--- config.mk ---
export PLATFORM = asap7
export DESIGN_NAME = serial_unary_reduce
export DESIGN_NICKNAME = d
export VERILOG_FILES = /design/src/rtl/serial_unary_reduce.sv
export SDC_FILE = /design/constraint.sdc
export NUM_CORES = 1
export LEC_CHECK = 0
export BUFFER_PORTS_ARGS = -buffer_cell BUFx4_ASAP7_75t_R
export CAP_MARGIN = 30
export CORE_UTILIZATION = 39
export CORNER = BC
export CTS_BUF_LIST = BUFx8_ASAP7_75t_R
export CTS_CLUSTER_DIAMETER = 5
export DETAILED_ROUTE_END_ITERATION = 12
export GPL_ROUTABILITY_DRIVEN = 0
export PLACE_DENSITY = 0.71
export SLEW_MARGIN = 30
export SYNTH_ARGS = -nofsm -noshare
export SYNTH_HDL_FRONTEND = slang
export SYNTH_SLANG_ARGS = --single-unit
--- constraint.sdc ---
# times in ps, capacitances in fF
create_clock -name clk -period 240 [get_ports clk]
set_input_delay 48 -clock clk [delete_from_list [all_inputs] [get_ports clk]]
set_output_delay 48 -clock clk [all_outputs]
set_load 1 [all_outputs]
--- src/rtl/serial_unary_reduce.sv ---
// Serial unary reducer: folds an N-bit operand arriving W bits per beat into AND/OR/XOR/NAND.
// Optional framing check (s_last / sticky err) enabled by UNARY_SERIAL_FRAMING_CHECK_EN.
module serial_unary_reduce #(
  parameter int unsigned N = 32,
  parameter int unsigned W = 8
) (
  input  logic         clk,
  input  logic         rst_n,
  input  logic [1:0]   op,
  input  logic         s_valid,
  output logic         s_ready,
  input  logic [W-1:0] s_data,
  output logic         m_valid,
  input  logic         m_ready,
  output logic         m_c
`ifdef UNARY_SERIAL_FRAMING_CHECK_EN
  ,
  input  logic         s_last,
  output logic         err
`endif
);

  localparam int unsigned Beats = N / W;
  localparam int unsigned CntW  = (Beats > 1) ? $clog2(Beats) : 1;
  localparam logic [CntW-1:0] LastCnt = CntW'(Beats - 1);

  localparam logic [1:0] OpAnd  = 2'b00;
  localparam logic [1:0] OpOr   = 2'b01;
  localparam logic [1:0] OpXor  = 2'b10;
  localparam logic [1:0] OpNand = 2'b11;

  typedef enum logic [1:0] {StIdle, StAccum, StDone} state_e;

  state_e          state_q;
  logic [CntW-1:0] cnt_q;
  logic            acc_q;
  logic [1:0]      op_q;
  logic            m_valid_q;
  logic            m_c_q;

  logic            beat_acc;
  logic [1:0]      eff_op;
  logic            beat_red;
  logic            acc_d;
  logic            is_last;
  logic            res_d;

  assign s_ready = (state_q != StDone) && rst_n;
  assign m_valid = m_valid_q;
  assign m_c     = m_c_q;

  always_comb begin
    beat_acc = s_valid && s_ready;
    // op is only taken from the port on the first beat; later beats use the latched copy
    eff_op   = (state_q == StIdle) ? op : op_q;
    case (eff_op)
      OpOr:    beat_red = |s_data;
      OpXor:   beat_red = ^s_data;
      default: beat_red = &s_data;
    endcase
    acc_d = beat_red;
    if (state_q != StIdle) begin
      case (op_q)
        OpOr:    acc_d = acc_q | beat_red;
        OpXor:   acc_d = acc_q ^ beat_red;
        default: acc_d = acc_q & beat_red;
      endcase
    end
    is_last = (cnt_q == LastCnt);
    res_d   = acc_d ^ (eff_op == OpNand);
  end

  always_ff @(posedge clk) begin
    if (!rst_n) begin
      state_q   <= StIdle;
      cnt_q     <= '0;
      acc_q     <= 1'b0;
      op_q      <= OpAnd;
      m_valid_q <= 1'b0;
      m_c_q     <= 1'b0;
    end else begin
      unique case (state_q)
        StIdle, StAccum: begin
          if (beat_acc) begin
            if (state_q == StIdle) begin
              op_q <= op;
            end
            acc_q <= acc_d;
            if (is_last) begin
              cnt_q     <= '0;
              state_q   <= StDone;
              m_valid_q <= 1'b1;
              m_c_q     <= res_d;
            end else begin
              cnt_q   <= cnt_q + CntW'(1);
              state_q <= StAccum;
            end
          end
        end
        StDone: begin
          if (m_ready) begin
            state_q   <= StIdle;
            m_valid_q <= 1'b0;
          end
        end
        default: state_q <= StIdle;
      endcase
    end
  end

`ifdef UNARY_SERIAL_FRAMING_CHECK_EN
  logic err_q;
  assign err = err_q;

  // Sticky: s_last must coincide exactly with the count-defined final beat
  always_ff @(posedge clk) begin
    if (!rst_n) begin
      err_q <= 1'b0;
    end else if (beat_acc && (s_last != is_last)) begin
      err_q <= 1'b1;
    end
  end
`endif

endmodule

==> results by group, run 1 <==
Outcome
  • Status: complete, no violations

Critical path
  • CP arrival: 226 ps
  • Slowest CP cell: DFFHQNx1
  • CP endpoint kind: flop
  • CP Class: flop to flop
  • CP peak stage delay: 61 ps
  • Crit path max-delay family: simple AND/OR/NAND/NOR gates
  • Critical path startpoint category: flop
  • Worst Path Max Fanout: 9
  • Critical Path RT: 262 ps
  • Crit path cell chain: AND2x4, AND3x1, AO21x1, AOI221x1, AO21x2, OR3x1, AOI21x1
  • Critical path buffers and inverters: 0

Finish
  • Area Overhead vs Synth: 30.82%
  • N_diodes: 0
  • Final #Nets: 113
  • Share of layout cells above drive strength 1: 44.90%
  • FILL cells: 138
  • Multi-input logic area: 6.823 um^2
  • FF/Latch Area: 2.624 um^2

CTS
  • CTS sink count: 9
  • CTS root buf: BUFx8
  • Post-CTS Setup Bufs: 0
  • Clk buf depth: 2
  • CTS Buf Count: 3
  • CTS clk-pin slew, worst paths: 8 ps
  • H-Tree Depth: 1
  • Worst-skew pair later-pin latency: 31 ps
  • CTS resizes: 0
  • Hold_buf cts: 0
  • TritonCTS clock tree: built

Route
  • Post-DR wirelength/cell: 1.187 um
  • Via/cell ratio: 5.567
  • Drt first pass iters: 2
  • DRC Markers: 0
  • Vias: 746
  • DRT Wirelength: 159 um
  • DR iter-0 viols: 9
  • Final ANT Viol Nets: 0

Pwr
  • Power density cells: 15480 nW/um^2
  • Pleak: 8.599 nW
  • Power after layout: 0.0002040 W
  • Peak VDD IR: 0.01245 V

Synth
  • Area share of the largest cell type after synthesis: 26.05%
  • Commonest cells in the netlist: INVx1 (11), DFFHQNx1 (9)
  • Simple-gate share of the synthesized area: 28.36%
  • Compound-Gate Fraction of Synth Area: 24.60%
  • FF+latch count, synth: 9
  • Top FF cell, synth: DFFHQNx1
  • Synth top area cells: DFFHQNx1 (26%), XNOR2x2 (8.0%), OA21x2 (5.1%)
  • Seq/Total Area, Yosys: 26.05%
  • Post-synth top area cell: DFFHQNx1
  • Mapped Cells: 79
  • YS warnings: 1
  • Distinct cells, synth: 29
  • Syn_nets: 93
  • Post-synthesis xor/xnor area fraction: 14.76%
  • Post-synthesis async set-or-reset flop share: 0%
  • Post-Syn Area: 10.08 um^2
  • Top-count cell post-synth: INVx1
  • Main combinational cell family by area after synthesis: simple AND/OR/NAND/NOR gates
  • Adder-Cell Fraction of Synth Area: 0%
  • Syn_area_per_cell: 0.1275 um^2

Global route
  • Gr ovfl total: 0
  • Pin count of the biggest net entering global routing: 10
  • Vias in the first global route: 776
  • First-pass GRT wire length: 298 um
  • Total track usage: 4.466%

Die
  • Row count: 18
  • Core Area: 24.41 um^2
  • Die Wd: 7.082 um
  • Initial Util: 41.28%
  • Die Span Y: 7.082 um
  • Die area: 50.15 um^2
  • I/O pin count: 17

STA
  • Fmax: 4.901 GHz
  • Clk_skew: 0.5308 ps
  • Least-Margin Pin Slew: 61.70 ps
  • Setup TNS: 0 ps
  • Final Hold Fails: 0
  • Slew HR: 80.72%
  • Final period utilization: 85.02%
  • Post-layout min period: 204.0 ps
  • Final WS setup: 35.95 ps
  • Max-slew violations: 0
  • Setup violators final: 0
  • RSZ-0062 raised after global routing: no

Place
  • Post-DP HPWL: 139.7 um
  • Port bufs: 16
  • Worst slack at placement: 23.51 ps

Job
  • Max-cap violations: 0

Hold path
  • Worst hold path class: primary input to flop
-- cell usage in the layout, fill, tap and decap left out, types with 2 or more instances in the layout --
cell type / count
AOI21x1: 2
AO21x1: 5
INVx1: 12
BUFx4: 16
AND3x1: 5
OR4x1: 2
AND2x2: 3
NAND2x1: 4
OA21x2: 5
OR3x1: 3
AND4x1: 3
XNOR2x2: 5
XNOR2x1: 2
DFFHQNx1: 9
OA211x2: 3
BUFx8: 3
OR3x2: 2
OAI21x1: 2
-- final cells by class --
class / count / share of cell area, %
multi-input cells: 58 / 51.77
flip-flops and latches: 9 / 19.91
repair buffers: 16 / 12.39
well taps: 36 / 7.965
clock buffers: 3 / 3.982
inverters: 11 / 3.650
clock inverters: 1 / 0.3319
-- worst paths after layout --
path | start | endpoint | slack, ps | cells after the start
hold reg to reg | cnt_q[1] | cnt_q[1] | 49 | 2
setup / recovery | state_q[1] | acc_q | 36 | 7
hold / removal | rst_n | state_q[0] | 38 | 2
setup reg to reg | state_q[1] | acc_q | 36 | 7
-- power by group --
part	internal (W)	switching [W]	leakage, nW	total, W
combinational	0.0000345	0.0000246	6.66	0.0000591
sequential	0.0000616	0.00000421	1.46	0.0000658
clock	0.0000573	0.0000218	0.473	0.0000791
-- metal layers --
layer  GRT usage (%)  wire, um  up-vias
M7                 0         0        -
M6                 0         0        0
M5             2.218        13        0
M4             2.170        14       13
M3             8.486        74       37
M2             9.105        56      386
M1                 -         -      310
-- cells by family after synthesis --
group / count (synthesis)
xor gates and xnor gates: 9
and+or+nand+nor: 28
DFF: 9
buffers and inverters: 12
AOI/OAI and AO/OA: 21
-- metrics by stage --
stage / std cells / hold slack, ps / utilization, % / cell area [um^2]
floorplan: 79 / 46.22 / - / 10.07
global placement: 130 / 47.28 / 51.67 / 12.61
detailed placement: 130 / 48.75 / 51.67 / 12.61
CTS: 134 / 38.21 / 54.00 / 13.18
global route: 134 / 38.70 / 54.00 / 13.18
finish: 134 / 38.38 / 54.00 / 13.18
-- state kept, by name, summed over array words and instances, names as in the netlist --
signal / flops
state_q: 2
m_c: 1
cnt_q: 2
acc_q: 1
op_q: 2
m_valid: 1
(Power assumes the default switching activity.)
==> run 2, diff against run 1 <==
- ABC_AREA: default -> 1
- PLACE_DENSITY: 0.71 -> 0.69
==> run 2 against run 1 <==
Effect of this change: power rose by 7.6%; synthesized cell count increased by 38%; worst hold slack worse by 0.46 ps; global-route usage is 0.11 points higher; critical path depth is 5 higher; clock power about the same; sequential share of layout area shrank 3.4 points; sequential cell count did not move; critical path type unchanged; largest power group unchanged.
==> results by group, run 2 <==
Synth
  • Post-synthesis async set-or-reset flop share: 0% (unchanged)
  • Area share of the largest cell type after synthesis: 20.48% (was 26.05%)
  • Distinct cells, synth: 21 (was 29)
  • Post-synth top area cell: DFFHQNx1 (unchanged)
  • Compound-Gate Fraction of Synth Area: 22.87% (was 24.60%)
  • Post-synthesis xor/xnor area fraction: 12.63% (was 14.76%)
  • YS warnings: 1 (unchanged)
  • Syn_nets: 123 (was 93)
  • Post-Syn Area: 12.82 um^2 (was 10.08 um^2)
  • Synth top area cells: DFFHQNx1 (20%), NOR2x1 (12%), NAND2x1 (10%) (was DFFHQNx1 (26%), XNOR2x2 (8.0%), OA21x2 (5.1%))
  • Mapped Cells: 109 (was 79)
  • Commonest cells in the netlist: NOR2x1 (17), NAND2x1 (15), INVx1 (13), DFFHQNx1 (9) (was INVx1 (11), DFFHQNx1 (9))
  • Syn_area_per_cell: 0.1176 um^2 (was 0.1275 um^2)
  • Seq/Total Area, Yosys: 20.48% (was 26.05%)
  • Main combinational cell family by area after synthesis: simple AND/OR/NAND/NOR gates (unchanged)
  • Top-count cell post-synth: NOR2x1 (was INVx1)
  • Simple-gate share of the synthesized area: 35.84% (was 28.36%)
  • Adder-Cell Fraction of Synth Area: 0% (unchanged)
  • FF+latch count, synth: 9 (unchanged)
  • Top FF cell, synth: DFFHQNx1 (unchanged)

Finish
  • Share of layout cells above drive strength 1: 36.22% (was 44.90%)
  • FILL cells: 151 (was 138)
  • Final #Nets: 142 (was 113)
  • FF/Latch Area: 2.624 um^2 (unchanged)
  • Biggest registers after layout: cnt_q: 2 flops, op_q: 2 flops, state_q: 2 flops (unchanged)
  • Final core occ: 51.95% (was 54.00%)
  • N_diodes: 0 (unchanged)
  • Layout Cells excl Fill: 167 (was 134)
  • Most frequent cells in the layout: NOR2x1 (17), BUFx4 (16), NAND2x1 (15), INVx1 (14), DFFHQNx1 (9) (was BUFx4 (16), INVx1 (12), DFFHQNx1 (9))
  • Area Overhead vs Synth: 24.12% (was 30.82%)
  • Multi-input logic area: 9.142 um^2 (was 6.823 um^2)
  • Commonest non-fill, non-tap cell in the layout: NOR2x1 (was BUFx4)

CTS
  • TritonCTS clock tree: built (unchanged)
  • Hold_buf cts: 0 (unchanged)
  • CTS resizes: 0 (unchanged)
  • CTS Buf Count: 3 (unchanged)
  • Worst-skew pair later-pin latency: 32 ps (was 31 ps)
  • Clk buf depth: 2 (unchanged)
  • CTS clk-pin slew, worst paths: 8 ps (about the same)
  • CTS root buf: BUFx8 (unchanged)
  • Post-CTS Setup Bufs: 0 (unchanged)
  • H-Tree Depth: 1 (unchanged)
  • CTS sink count: 9 (unchanged)

Critical path
  • Critical path startpoint category: flop (unchanged)
  • Worst Path Max Fanout: 6 (was 9)
  • CP Class: flop to flop (unchanged)
  • CP arrival: 250 ps (was 226 ps)
  • Critical Path RT: 262 ps (about the same)
  • Critical R2R Capture: m_c (was acc_q)
  • Worst R2R Start: state_q[0] (was state_q[1])
  • Worst R2R Path Depth: 12 (was 7)
  • CP endpoint kind: flop (unchanged)
  • Flop2flop setup slack: 12 ps (was 36 ps)

STA
  • Slew HR: 80.76% (was 80.72%)
  • Least-Margin Pin Slew: 61.58 ps (was 61.70 ps)
  • Fmax: 4.382 GHz (was 4.901 GHz)
  • Final WS setup: 11.77 ps (was 35.95 ps)
  • Final Hold Fails: 0 (unchanged)
  • Clk_skew: 0.8360 ps (was 0.5308 ps)
  • Setup TNS: 0 ps (unchanged)
  • Max-slew violations: 0 (unchanged)
  • Final period utilization: 95.10% (was 85.02%)
  • Post-layout min period: 228.2 ps (was 204.0 ps)
  • Setup violators final: 0 (unchanged)
  • RSZ-0062 raised after global routing: no (unchanged)

Pwr
  • Pleak: 10.22 nW (was 8.599 nW)
  • Power after layout: 0.0002195 W (was 0.0002040 W)
  • Peak VDD IR: 0.005429 V (was 0.01245 V)
  • Power density cells: 13800 nW/um^2 (was 15480 nW/um^2)

Place
  • Port bufs: 16 (unchanged)
  • Post-DP HPWL: 170.1 um (was 139.7 um)
  • DP Cell Count: 163 (was 130)
  • Worst slack at placement: 9.244 ps (was 23.51 ps)

Route
  • DRC Markers: 0 (unchanged)
  • DRT Wirelength: 189 um (was 159 um)
  • Drt first pass iters: 2 (unchanged)
  • Final ANT Viol Nets: 0 (unchanged)
  • Post-DR wirelength/cell: 1.132 um (was 1.187 um)
  • DR iter-0 viols: 5 (was 9)
  • Via/cell ratio: 5.174 (was 5.567)
  • Vias: 864 (was 746)

Global route
  • Pin count of the biggest net entering global routing: 11 (was 10)
  • Vias in the first global route: 889 (was 776)
  • Gr ovfl total: 0 (unchanged)
  • Total track usage: 4.579% (was 4.466%)
  • First-pass GRT wire length: 349 um (was 298 um)

Die
  • Core Area: 30.62 um^2 (was 24.41 um^2)
  • Initial Util: 41.86% (was 41.28%)
  • Die Span Y: 7.732 um (was 7.082 um)
  • Row count: 20 (was 18)
  • Die area: 59.78 um^2 (was 50.15 um^2)
  • I/O pin count: 17 (unchanged)
  • Die Wd: 7.732 um (was 7.082 um)

Hold path
  • Hold path endpoint: m_c (was state_q[0])
  • Worst hold path class: primary input to flop (unchanged)
  • Hold depth: 3 (was 2)
  • Hold wc startpoint: rst_n (unchanged)

Outcome
  • Status: complete, no violations (unchanged)

Job
  • Max-cap violations: 0 (unchanged)
run 2: worst max-delay path by stage:
stage	from	to	slack, ps	depth (start not counted)
after floorplan	state_q[1]	m_c	33	14
after global placement	s_data[1]	m_c	12	11
after detailed placement	s_data[5]	m_c	9	11
after CTS	state_q[0]	m_c	12	12
after global routing	state_q[0]	m_c	2	12
final	state_q[0]	m_c	12	12
run 2: cell families (layout without fill, tap and decap cells):
family                 count (synthesis)  count (layout)
AND/OR/NAND/NOR                       46              46
AO/OA/AOI/OAI                         26              26
buffers and inverters                 18              36
XOR/XNOR                              10              10
flip-flops                             9               9
run 2: layout make-up:
cell class,count,share of cell area [%]
inverters,15,4.308
repair buffers,17,10.82
flip-flops and latches,9,16.50
well taps,40,7.333
multi-input cells,82,57.47
clock inverters,1,0.2750
clock buffers,3,3.300
run 2: worst max-delay path: stages, from the launching register on:
cell and delay [ps]:
DFFHQNx1 58, NAND2x2 25, NOR2x2 12, NOR2x2 16, NAND2x2 12, INVx2 7, OAI21x1 9, AOI21x1 14
NAND2x1 9, NAND2x1 11, OAI21x1 11, XOR2x1 20, AOI21x1 9
run 2: per-stage QoR:
stage	hold WS [ps]	area (um^2)
3_3_place_gp	46.55	15.34
2_1_floorplan	46.64	12.82
4_1_cts	37.81	15.91
6_report	37.92	15.91
3_5_place_dp	46.14	15.34
5_1_grt	39.06	15.91
run 2: routing by layer:
metal	vias up	global-route usage (%)	wire, um
M1	378	-	-
M2	432	10.31	77
M3	43	8.360	85
M4	11	1.892	15
M5	0	1.931	11
M6	0	0	0
M7	-	0	0
run 2: power breakdown:
group | total [W] | switching [W] | internal (W)
clock | 0.0000794 | 0.0000221 | 0.0000573
sequential | 0.0000640 | 0.00000392 | 0.0000601
combinational | 0.0000761 | 0.0000389 | 0.0000372
==> run 3, diff against run 2 <==
- MAX_ROUTING_LAYER: default -> M5
==> run 3 against run 2 <==
Effect of this change: maximum frequency up 0.74%; cell count unchanged; count of clock-buffer cells in the layout unchanged; sequential share of layout area unchanged; cell area unchanged; register-to-register slack better by 2 ps; critical path type unchanged.
==> results by group, run 3 (same netlist as run 2, synthesis figures left out) <==
Place
  • Port bufs: 16 (unchanged)
  • Worst slack at placement: 9.664 ps (was 9.244 ps)
  • Post-DP HPWL: 169.8 um (was 170.1 um)

Route
  • Vias: 854 (was 864)
  • DR iter-0 viols: 4 (was 5)
  • Via/cell ratio: 5.114 (was 5.174)
  • DRT Wirelength: 190 um (was 189 um)
  • Drt first pass iters: 2 (unchanged)
  • Final ANT Viol Nets: 0 (unchanged)
  • Post-DR wirelength/cell: 1.138 um (was 1.132 um)
  • DRC Markers: 0 (unchanged)

STA
  • Hold_ws: 37.94 ps (was 37.92 ps)
  • Slew HR: 81.10% (was 80.76%)
  • Final WS setup: 13.45 ps (was 11.77 ps)
  • Clk_skew: 0.8716 ps (was 0.8360 ps)
  • Fmax: 4.414 GHz (was 4.382 GHz)
  • Least-Margin Pin Slew: 60.47 ps (was 61.58 ps)
  • Final period utilization: 94.40% (was 95.10%)
  • RSZ-0062 raised after global routing: no (unchanged)
  • Max-slew violations: 0 (unchanged)
  • Final Hold Fails: 0 (unchanged)
  • Setup violators final: 0 (unchanged)
  • Post-layout min period: 226.5 ps (was 228.2 ps)
  • Setup TNS: 0 ps (unchanged)

Critical path
  • Flop2flop setup slack: 13 ps (was 12 ps)
  • Critical R2R Capture: m_c (unchanged)
  • Worst Path Max Fanout: 6 (unchanged)
  • CP Class: flop to flop (unchanged)
  • Worst R2R Start: state_q[0] (unchanged)
  • CP endpoint kind: flop (unchanged)
  • CP arrival: 248 ps (was 250 ps)
  • Worst R2R Path Depth: 13 (was 12)
  • Critical path startpoint category: flop (unchanged)
  • Critical Path RT: 262 ps (about the same)

CTS
  • CTS sink count: 9 (unchanged)
  • CTS resizes: 0 (unchanged)
  • H-Tree Depth: 1 (unchanged)
  • CTS root buf: BUFx8 (unchanged)
  • Post-CTS Setup Bufs: 0 (unchanged)
  • Hold_buf cts: 0 (unchanged)
  • TritonCTS clock tree: built (unchanged)
  • Worst-skew pair later-pin latency: 32 ps (about the same)
  • CTS Buf Count: 3 (unchanged)
  • CTS clk-pin slew, worst paths: 8 ps (about the same)
  • Clk buf depth: 2 (unchanged)

Hold path
  • Hold depth: 3 (unchanged)
  • Hold wc startpoint: rst_n (unchanged)
  • Worst hold path class: primary input to flop (unchanged)
  • Hold path endpoint: m_c (unchanged)

Finish
  • Area Overhead vs Synth: 24.12% (unchanged)
  • Most frequent cells in the layout: NOR2x1 (17), BUFx4 (16), NAND2x1 (15), INVx1 (14), DFFHQNx1 (9) (unchanged)
  • Biggest registers after layout: cnt_q: 2 flops, op_q: 2 flops, state_q: 2 flops (unchanged)
  • Final #Nets: 142 (unchanged)
  • Final core occ: 51.95% (unchanged)
  • N_diodes: 0 (unchanged)
  • Share of layout cells above drive strength 1: 36.22% (unchanged)
  • FILL cells: 167 (was 151)
  • Commonest non-fill, non-tap cell in the layout: NOR2x1 (unchanged)

Pwr
  • Pleak: 10.22 nW (unchanged)
  • Peak VDD IR: 0.005407 V (was 0.005429 V)
  • Power density cells: 13820 nW/um^2 (was 13800 nW/um^2)

Die
  • Row count: 20 (unchanged)
  • Core Area: 30.62 um^2 (unchanged)
  • I/O pin count: 17 (unchanged)
  • Initial Util: 41.86% (unchanged)
  • Die Span Y: 7.732 um (unchanged)
  • Die area: 59.78 um^2 (unchanged)
  • Die Wd: 7.732 um (unchanged)

Global route
  • First-pass GRT wire length: 344 um (was 349 um)
  • Pin count of the biggest net entering global routing: 11 (unchanged)
  • Gr ovfl total: 0 (unchanged)
  • Total track usage: 5.823% (was 4.579%)
  • Vias in the first global route: 879 (was 889)

Outcome
  • Status: complete, no violations (unchanged)

Job
  • Max-cap violations: 0 (unchanged)
run 3: layout make-up:
type	instances	area [um^2]	share of cell area (%)
multi-input cells	82	9.142	57.47
flip-flops and latches	9	2.624	16.50
repair buffers	17	1.720	10.82
well taps	40	1.166	7.333
inverters	15	0.6853	4.308
clock buffers	3	0.5249	3.300
clock inverters	1	0.04374	0.2750
run 3: metal layers:
layer | vias to the layer above | GRT usage, % | routed length, um
M1 | 378 | - | -
M2 | 435 | 10.44 | 85
M3 | 28 | 8.040 | 87
M4 | 13 | 1.612 | 9
M5 | 0 | 1.860 | 8
M6 | 0 | - | 0
M7 | - | - | 0
run 3: worst max path at each step:
stage	startpoint	slack, ps	endpoint	depth (start not counted)
detailed placement	s_data[5]	10	m_c	11
CTS	state_q[0]	12	m_c	13
finish	state_q[0]	13	m_c	13
floorplan	state_q[1]	33	m_c	14
global placement	s_data[1]	12	m_c	11
global route	state_q[0]	3	m_c	13
run 3: worst max-delay path: stages (launching register included):
cell      delay, ps
DFFHQNx1         60
AOI21x1          21
INVx2            11
NAND2x2          14
NAND2x2          17
NAND2x1           7
INVx1             7
NOR2x1            9
NOR2x1            9
AOI21x1           8
NAND2x1          10
OAI21x1          11
XOR2x1           20
AOI21x1           9
run 3: through the flow:
stage / total power [W] / std cells / cell area, um^2
floorplan: 0.0001280 / 109 / 12.82
global placement: 0.0001408 / 163 / 15.34
detailed placement: 0.0001419 / 163 / 15.34
CTS: 0.0002213 / 167 / 15.91
global route: 0.0002268 / 167 / 15.91
finish: 0.0002198 / 167 / 15.91
run 3: where the power goes:
part	internal (W)	switching (W)	leakage [nW]	total (W)
clock network	0.0000573	0.0000225	0.473	0.0000798
registers	0.0000601	0.00000390	1.46	0.0000640
logic	0.0000372	0.0000388	8.28	0.0000760
